==> config.mk <==
export PLATFORM = ihp-sg13g2
export DESIGN_NAME = switch_allocator
export DESIGN_NICKNAME = d
export VERILOG_FILES = /design/src/rtl/switch_allocator_pkg.sv /design/src/rtl/switch_allocator_arbiter.sv /design/src/rtl/switch_allocator.sv
export SDC_FILE = /design/constraint.sdc
export NUM_CORES = 1
export LEC_CHECK = 0
export BUFFER_PORTS_ARGS = -buffer_cell sg13g2_buf_2
export CAP_MARGIN = 20
export CORE_MARGIN = 22
export CORE_UTILIZATION = 30
export DETAILED_ROUTE_END_ITERATION = 8
export PLACE_DENSITY = 0.55
export SLEW_MARGIN = 20
export SYNTH_ARGS = -nofsm -noshare
export SYNTH_HDL_FRONTEND = slang
export SYNTH_SLANG_ARGS = --single-unit
==> constraint.sdc <==
create_clock -name i_clk -period 2 [get_ports i_clk]
set_input_delay 0 -clock i_clk [delete_from_list [all_inputs] [get_ports i_clk]]
set_output_delay 0 -clock i_clk [all_outputs]
set_load 0.05 [all_outputs]
==> src/rtl/switch_allocator_pkg.sv <==
// Shared NoC router types and defaults for the switch allocator slice.
package pa_noc;

   localparam int NUM_PORTS    = 5;
   localparam int CREDIT_DEPTH = 4;
   localparam int IDX_W        = $clog2(NUM_PORTS);
   localparam int CRD_W        = $clog2(CREDIT_DEPTH + 1);

   typedef logic [IDX_W-1:0] port_idx_t;
   typedef logic [CRD_W-1:0] credit_t;

   // Successor of a port index on the round-robin ring.
   function automatic int wrap_inc(input int idx, input int n);
      return (idx + 1 >= n) ? 0 : idx + 1;
   endfunction

endpackage

==> src/rtl/switch_allocator_arbiter.sv <==
// Combinational round-robin arbiter: the first requester at or after ptr wins (one-hot grant).
module round_robin_arbiter #(
   parameter int NUM_PORTS = pa_noc::NUM_PORTS,
   parameter int IDX_W     = $clog2(NUM_PORTS)
) (
   input  logic [NUM_PORTS-1:0] req,
   input  logic [IDX_W-1:0]     ptr,
   output logic [NUM_PORTS-1:0] grant
);

   always_comb begin
      int   base;
      int   idx;
      logic found;
      // NOTE: every variable gets a default before the loop so no latch is inferred.
      grant = '0;
      found = 1'b0;
      base  = (int'(ptr) < NUM_PORTS) ? int'(ptr) : 0;
      for (int k = 0; k < NUM_PORTS; k++) begin
         idx = base + k;
         if (idx >= NUM_PORTS) idx = idx - NUM_PORTS;
         if (!found && req[IDX_W'(idx)]) begin
            grant[IDX_W'(idx)] = 1'b1;
            found              = 1'b1;
         end
      end
   end

endmodule

==> src/rtl/switch_allocator.sv <==
// Credit-based separable switch allocator: one round-robin arbiter per output port.
// Optional sticky credit-overflow detection: define SWITCH_ALLOCATOR_CREDIT_CHECK_EN.
module switch_allocator #(
   parameter  int NUM_PORTS    = pa_noc::NUM_PORTS,
   parameter  int CREDIT_DEPTH = pa_noc::CREDIT_DEPTH,
   localparam int IDX_W        = $clog2(NUM_PORTS),
   localparam int CRD_W        = $clog2(CREDIT_DEPTH + 1)
) (
   input  logic                            i_clk,
   input  logic                            i_srst,
   input  logic [NUM_PORTS-1:0]            i_reqValid,
   input  logic [NUM_PORTS-1:0][IDX_W-1:0] i_reqDest,
   input  logic [NUM_PORTS-1:0]            i_creditReturn,
   output logic [NUM_PORTS-1:0]            o_grant,
   output logic [NUM_PORTS-1:0]            o_outValid,
   output logic [NUM_PORTS-1:0][IDX_W-1:0] o_outSel,
   output logic [NUM_PORTS-1:0][CRD_W-1:0] o_credits,
   output logic                            o_creditError
);

   import pa_noc::*;

   localparam logic [CRD_W-1:0] FULL = CRD_W'(CREDIT_DEPTH);

   logic [NUM_PORTS-1:0][IDX_W-1:0]     rr_ptr;
   logic [NUM_PORTS-1:0][CRD_W-1:0]     credits;
   logic [NUM_PORTS-1:0][NUM_PORTS-1:0] req_mat;   // [output][input]
   logic [NUM_PORTS-1:0][NUM_PORTS-1:0] gnt_mat;   // [output][input]
   logic [NUM_PORTS-1:0]                out_grant;
   logic [NUM_PORTS-1:0][IDX_W-1:0]     gnt_idx;
   logic [NUM_PORTS-1:0]                in_grant;

   // Out-of-range destinations match no output, so they never request anything.
   always_comb begin
      req_mat = '0;
      for (int o = 0; o < NUM_PORTS; o++) begin
         for (int i = 0; i < NUM_PORTS; i++) begin
            req_mat[o][i] = i_reqValid[i] && (int'(i_reqDest[i]) == o) && (credits[o] != '0);
         end
      end
   end

   for (genvar o = 0; o < NUM_PORTS; o++) begin : g_arb
      round_robin_arbiter #(
         .NUM_PORTS (NUM_PORTS),
         .IDX_W     (IDX_W)
      ) u_arb (
         .req   (req_mat[o]),
         .ptr   (rr_ptr[o]),
         .grant (gnt_mat[o])
      );
   end

   always_comb begin
      out_grant = '0;
      gnt_idx   = '0;
      in_grant  = '0;
      for (int o = 0; o < NUM_PORTS; o++) begin
         out_grant[o] = |gnt_mat[o];
         for (int i = 0; i < NUM_PORTS; i++) begin
            if (gnt_mat[o][i]) begin
               gnt_idx[o]  = IDX_W'(i);
               in_grant[i] = 1'b1;
            end
         end
      end
   end

   // Reset masks the transfer outright; the state update below ignores it too.
   always_comb begin
      o_grant    = i_srst ? '0 : in_grant;
      o_outValid = i_srst ? '0 : out_grant;
      o_outSel   = '0;
      for (int o = 0; o < NUM_PORTS; o++) begin
         if (o_outValid[o]) o_outSel[o] = gnt_idx[o];
      end
   end

   always_ff @(posedge i_clk) begin
      if (i_srst) begin
         // NOTE: nonblocking assignments keep every register update order-independent.
         credits <= {NUM_PORTS{FULL}};
         rr_ptr  <= '0;
      end else begin
         for (int o = 0; o < NUM_PORTS; o++) begin
            if (out_grant[o]) rr_ptr[o] <= IDX_W'(wrap_inc(int'(gnt_idx[o]), NUM_PORTS));
            if (out_grant[o] && !i_creditReturn[o]) begin
               credits[o] <= credits[o] - CRD_W'(1);
            end else if (!out_grant[o] && i_creditReturn[o] && credits[o] != FULL) begin
               credits[o] <= credits[o] + CRD_W'(1);
            end
         end
      end
   end

   assign o_credits = credits;

`ifdef SWITCH_ALLOCATOR_CREDIT_CHECK_EN
   logic [NUM_PORTS-1:0] overflow;
   logic                 credit_error;

   always_comb begin
      overflow = '0;
      for (int o = 0; o < NUM_PORTS; o++) begin
         overflow[o] = i_creditReturn[o] && !out_grant[o] && (credits[o] == FULL);
      end
   end

   always_ff @(posedge i_clk) begin
      if (i_srst)         credit_error <= 1'b0;
      else if (|overflow) credit_error <= 1'b1;
   end

   assign o_creditError = credit_error;
`else
   assign o_creditError = 1'b0;
`endif

endmodule

==> out/summary.txt, run 1 <==
Antenna Cells: 0
Syn Std Cell Area: 10410 sq um
PortBufs: 60
final setup fails: 20
CTS tree: done
clk slew on worst S/H paths: 0.03 ns
yosys warns: 1
commonest non-fill, non-tap cell in the layout: buf_1
post-route cell area: 14480 sq um
Crit Reg-Reg Endpoint: o_credits[3]
Area Overhead vs Synth: 39.01%
initial DRC count: 626
Hold Vio Cnt, Final: 0
Worst-Margin Slew: 0.2417 ns
CTS Buf Count: 9
register share of total power: 14.5%
setup TNS: -1.200 ns
period utilization: 105.3%
DRT antenna net count: 0
post-synth top area share: 14.12%
R2R cell count: 15
worst min path class: in -> reg
first-pass GRT wire length: 49.76 mm
I/O pin total: 68
# Taps: 0
Slew headroom: 90.36%
R2R Setup Slk: -0.10 ns
layout cell share with drive strength beyond 1: 23.85%
critical path required time: 2.00 ns
worst skew pair latency: 0.18 ns
max-fanout violation count: 0
sw power: 3.936 mW
antenna violations before repair: 0
Setup WS pre-CTS: -0.04706 ns
Core Area: 34410 sq um
# rows: 49
hold-critical path depth: 3
Vias: 8310
Crit Path Max Fanout: 7
hold path start: i_srst
# DRC: 0
level count of the clock H-tree: 3
Slew Viols, Final: 0
unrepaired setup endpoints after global routing: yes
DR pass1 iterations: 4
Die Wd: 230.3 microns
Post-DP Area: 12310 sq um
routed vias/inst: 6.392
Initial Util: 30.26%
outcome: finished with violations
max frequency: 474.9 MHz
clock power share: 6.7%
Routed WL per cell: 26.02 microns
Critical Path End Type: output pin
fin crit period: 2.106 ns
cells after synthesis: 913
DIE HEIGHT: 230.3 microns
register area share after synthesis: 14.12%
# clock sinks: 30
Synth area leader: dfrbpq_1
Worst R2R Start: rr_ptr[3]
die area: 53040 sq um
Worst Setup Start Kind: flip-flop
count of different cell masters after synthesis: 40
gpl congestion: 0.5111
Worst EP arrival: 2.11 ns
cell area power density: 609.0 nW/um^2
Gate power share: 78.8%
Syn Area/Cell: 11.41 sq um
DP HPWL: 26.20 mm
worst vdd ir: 8462 uV
# hold bufs at CTS: 0
synth top area cells: dfrbpq_1, o21ai_1, a21oi_1, nor2_1, mux2_1
failing checks: negative setup slack
wire length on Metal2: 17.31 mm
final WL: 33.83 mm
Pleak: 1321 nW
Metal3 Routed Length: 13.19 mm
Post-layout nets: 1322
Metal4 WL: 3.278 mm
clock skew: 0.006835 ns
internal power: 4.879 mW
Root Buffer: buf_8
Tot GR Track Use: 8.086%
largest net degree at the start of global routing: 9
fin worst setup slack: -0.1057 ns
Max Cap Viol: 0
#FFs+latches synth: 30
most frequent cells in the layout: buf_1, buf_2, nor2_1, o21ai_1, nand2_1
hold-critical path endpoint: o_credits[10]
CTS Buffer Depth: 2
critical path class: reg -> out
Sw Ratio: 44.64%
vias in the first global route: 7670
GRT Residual Overflow: 0
## registers in the layout, summed over array words and instances, names as in the netlist
register	flops
o_credits	15
rr_ptr	15
## what timing repair did
item	4_1_cts	5_1_grt
setup buffers	59	54
hold endpoints to repair	0	0
resized for setup	63	147
endpoints found under the setup margin	31	47
pin swaps	42	96
## worst max-delay path by stage
stage / startpoint / end / slack [ns] / depth (start not counted)
detailed placement: rr_ptr[2] / o_credits[1] / -0.05 / 13
global route: rr_ptr[4] / o_grant[2] / -0.24 / 15
global placement: rr_ptr[6] / o_credits[6] / -0.02 / 12
CTS: o_credits[13] / o_credits[14] / -0.04 / 14
finish: rr_ptr[3] / o_grant[2] / -0.11 / 14
floorplan: o_credits[9] / o_credits[10] / -0.10 / 15
## critical path: stages, from the launching register on
cell	delay, ns
dfrbpq_2	0.22
buf_8	0.10
nor3_2	0.12
nand4_1	0.13
nand4_1	0.09
a221oi_1	0.12
nor2_2	0.15
buf_1	0.12
buf_1	0.08
a21oi_1	0.06
a221oi_1	0.20
buf_2	0.17
and4_1	0.17
a21oi_2	0.08
buf_8	0.11
## synth_stat cells (all sizes together)
cell,instances
mux2,35
mux4,2
nor4,18
a22oi,23
nor3,45
a21oi,73
buf,113
and2,29
or4,6
nand2,70
or2,20
tielo,1
nand4,32
nand3,46
a21o,20
dfrbpq,30
tiehi,1
inv,26
xor2,3
nand2b,28
and4,8
o21ai,74
and3,15
xnor2,7
a221oi,31
nor2b,32
nand3b,14
nor2,98
or3,13
## kinds of logic (layout without fill, tap and decap cells)
family,after synthesis,after routing,share of synthesized area (%)
DFF,30,30,14.12
muxes,37,37,6.831
xor gates and xnor gates,10,10,1.394
and+or+nand+nor,474,474,42.68
AOI/OAI and AO/OA,221,221,22.07
buffers and inverters,139,491,12.77
other,2,37,0.1394
## stage by stage
| step | std cells | hold slack (ns) | util (%) | power, mW |
|---|---|---|---|---|
| floorplan | 948 | 0.1982 | - | 5.003 |
| global placement | 1177 | 0.2664 | 35.77 | 6.483 |
| detailed placement | 1177 | 0.2704 | 35.77 | 6.484 |
| CTS | 1252 | 0.07224 | 38.64 | 7.646 |
| global route | 1300 | 0.08256 | 42.07 | 9.368 |
| finish | 1300 | 0.08681 | 42.07 | 8.816 |
## area by class of cell
cell class,instances,area (sq um)
clock inverters,2,10.89
fillers,2256,19930
flip-flops and latches,30,1520
inverters,26,159.7
clock buffers,14,248.6
multi-input cells,742,8023
repair buffers,449,4244
tie cells,37,268.5
## per-layer routing
layer,vias to the layer above,global-route usage (%),part of all wire (%)
Metal1,4000,-,-
Metal2,3809,21.33,51
Metal3,495,11.74,39
Metal4,6,0.4132,9.7
Metal5,-,0,0.14
## power by group through the flow
stage / Combinational (mW) / Clock (mW) / Sequential, mW
3_5_place_dp: 5.23 / 0 / 1.25
3_3_place_gp: 5.24 / 0 / 1.24
4_1_cts: 5.79 / 0.605 / 1.26
5_1_grt: 7.43 / 0.637 / 1.30
2_1_floorplan: 3.67 / 0 / 1.33
6_report: 6.94 / 0.593 / 1.28
Note: power is estimated with default switching activity, not from simulation.
==> inputs of run 2 (changes only) <==
--- a/config.mk
+++ b/config.mk
@@ -5,9 +5,8 @@
 export SDC_FILE = /design/constraint.sdc
 export NUM_CORES = 1
 export LEC_CHECK = 0
-export BUFFER_PORTS_ARGS = -buffer_cell sg13g2_buf_2
+export BUFFER_PORTS_ARGS = -buffer_cell sg13g2_buf_4
 export CAP_MARGIN = 20
-export CORE_MARGIN = 22
 export CORE_UTILIZATION = 30
 export DETAILED_ROUTE_END_ITERATION = 8
 export PLACE_DENSITY = 0.55
==> run 2 against run 1 <==
Effect of this change: the flow still finishes with violations (negative setup slack); flip-flop and latch count stayed put; non-clock buffer count is 6 higher; clock skew is 0.0016 ns higher; design area is 1.1% higher; power is 2.3% lower; register-to-register slack worse by 0.04 ns; combinational power is 3% lower; routed wire length is 2.5% lower; critical path depth is 2 lower; global-route usage is 0.50 points higher; sequential share of layout area is 0.12 points lower; largest power group unchanged.
==> out/summary.txt, run 2 (synthesis results as in run 1) <==
worst min path class: in -> reg
I/O pin total: 68 (unchanged)
Routed WL per cell: 25.26 microns (-2.9%)
Worst Setup EP: o_credits[11]
CTS Buffer Depth: 2 (unchanged)
CTS Buf Count: 9 (unchanged)
DR pass1 iterations: 5 (+1)
final setup fails: 24 (+20%)
unrepaired setup endpoints after global routing: yes
Worst Path Buf+Inv: 1 (-4)
gpl congestion: 0.5428 (+6.2%)
wire length on Metal2: 16.87 mm (-2.6%)
commonest non-fill, non-tap cell in the layout: buf_1
level count of the clock H-tree: 3 (unchanged)
DP HPWL: 25.56 mm (-2.4%)
R2R Setup Slk: -0.14 ns (-0.04 ns)
DRT antenna net count: 0 (unchanged)
post-route cell area: 14630 sq um (+1.1%)
Crit Reg-Reg Endpoint: o_credits[11]
Area Overhead vs Synth: 40.49%
crit-path most repeated cell: mux2_1
Setup WS pre-CTS: -0.1261 ns (-0.07901 ns)
first-pass GRT wire length: 49.18 mm (-1.2%)
Slowest cell on crit path: or4_1
period utilization: 107.0% (+1.7 points)
Crit path max-delay family: simple AND/OR/NAND/NOR gates
# Taps: 0 (unchanged)
# rows: 48 (-2.0%)
Hold Vio Cnt, Final: 0 (unchanged)
Root Buffer: buf_8
layout cell share with drive strength beyond 1: 23.58% (-0.26 points)
CTS tree: done
GRT Residual Overflow: 0 (unchanged)
failing checks: negative setup slack
Tot GR Track Use: 8.582% (+0.50 points)
Worst EP arrival: 2.20 ns (+0.09 ns)
Post-layout nets: 1328 (+0.45%)
Metal3 Routed Length: 13.41 mm (+1.7%)
antenna violations before repair: 0 (unchanged)
largest net degree at the start of global routing: 9 (unchanged)
Critical Path End Type: flip-flop
max frequency: 467.4 MHz (-1.6%)
CP Launch Point: rr_ptr[10]
PortBufs: 60 (unchanged)
fin worst setup slack: -0.1394 ns (-0.03364 ns)
fin crit period: 2.139 ns (+0.03364 ns)
total design power: 8.614 mW (-2.3%)
Vias: 8155 (-1.9%)
Crit Path Max Fanout: 6 (-1)
CP max stage delay: 0.27 ns (+0.05 ns)
die area: 48980 sq um (-7.7%)
most frequent cells in the layout: buf_1, o21ai_1, buf_2, nor2_1, nand2_1
R2R cell count: 12 (-3)
Max Cap Viol: 0 (unchanged)
routed vias/inst: 6.244 (-2.3%)
outcome: finished with violations
clk slew on worst S/H paths: 0.03 ns (about the same)
Slew Viols, Final: 0 (unchanged)
DIE HEIGHT: 221.3 microns (-3.9%)
worst skew pair latency: 0.18 ns (about the same)
max-fanout violation count: 0 (unchanged)
Worst R2R Start: rr_ptr[10]
Slew headroom: 88.58% (-1.8 points)
Core Area: 33700 sq um (-2.0%)
clock skew: 0.008424 ns (+0.001589 ns)
critical path class: reg -> reg
initial DRC count: 561 (-10%)
Worst-Margin Slew: 0.2864 ns (+0.04469 ns)
Initial Util: 30.89% (+0.63 points)
worst vdd ir: 19240 uV (+130%)
crit-path cells: or2_1, nor4_1, nor4_2, o21ai_1, nand2_1, and2_2, a221oi_1, nand4_1, or4_1, buf_4, mux2_1, mux2_1
# DRC: 0 (unchanged)
Crit path depth: 12 (-2)
critical path required time: 2.06 ns (+0.06 ns)
vias in the first global route: 7664 (-0.078%)
Pleak: 1266 nW (-4.2%)
final WL: 33.00 mm (-2.5%)
cell area power density: 588.8 nW/um^2 (-3.3%)
Metal4 WL: 2.682 mm (-18%)
Die Wd: 221.3 microns (-3.9%)
Antenna Cells: 0 (unchanged)
# clock sinks: 30 (unchanged)
Worst Setup Start Kind: flip-flop
Post-DP Area: 12600 sq um (+2.3%)
[run 2: cell types whose count changed in the layout (fill, tap and decap cells not counted), moves of 2 or more]
cell     before  now
a21oi_1      47   53
a21oi_2      26   20
buf_2       105   72
buf_4        12   56
buf_8        50   45
nor2_1       75   71
nor2_2       23   27
nor3_1       29   32
nor3_2       16   13
or2_1        18   20
or2_2         2    0
or3_1        11   13
or3_2         2    0
[run 2: routing by layer]
metal | share of wire (%) | global-route usage [%]
Metal5 | 0.11 | 0
Metal4 | 8.1 | 0.2155
Metal3 | 41 | 12.97
Metal2 | 51 | 22.09
[run 2: where the power goes]
part	switching, mW	total (mW)	internal, mW
Combinational	3.45	6.75	3.30
Clock	0.224	0.586	0.361
Sequential	0.151	1.28	1.13
Total	3.82	8.61	4.79
[run 2: stage by stage]
step	util, %	setup TNS [ns]	hold slack [ns]	instances
floorplan	-	-0.4120	0.1982	948
global placement	37.37	-1.081	0.1581	1178
detailed placement	37.37	-1.128	0.1567	1178
CTS	40.56	-0.2706	0.07262	1263
global route	43.41	-4.861	0.06921	1306
finish	43.41	-1.871	0.08690	1306
[run 2: worst min-delay path by stage]
stage,startpoint,endpoint,cells past startpoint
3_5_place_dp,i_srst,o_credits[12],2
3_3_place_gp,i_srst,o_credits[12],2
2_1_floorplan,i_creditReturn[4],o_credits[12],3
6_report,i_srst,o_credits[13],3
4_1_cts,i_srst,o_credits[13],3
5_1_grt,i_srst,o_credits[13],3
[run 2: layout make-up]
type                            instances  area (sq um)
Fill cell                            2213         19070
Multi-Input combinational cell        742          7987
Timing Repair Buffer                  455          4436
Sequential cell                        30          1519
Tie cell                               37         268.5
Clock buffer                           14         248.6
Inverter                               26         159.7
Clock inverter                          2         10.89
[run 2: timing repair]
item	in CTS	in global routing
endpoints found under the setup margin	26	46
setup buffers	68	53
pin swaps	52	88
hold buffers	1	0
hold endpoints to repair	1	0
cloned	0	0
resized for setup	64	127
[run 2: worst register-to-register path: cells and delay by family (launching register included)]
kind            cells  stage delay (ns)
simple gates        7             1.15
mux                 2             0.29
compound gates      2             0.24
flops               1             0.24
buf+inv             1             0.09
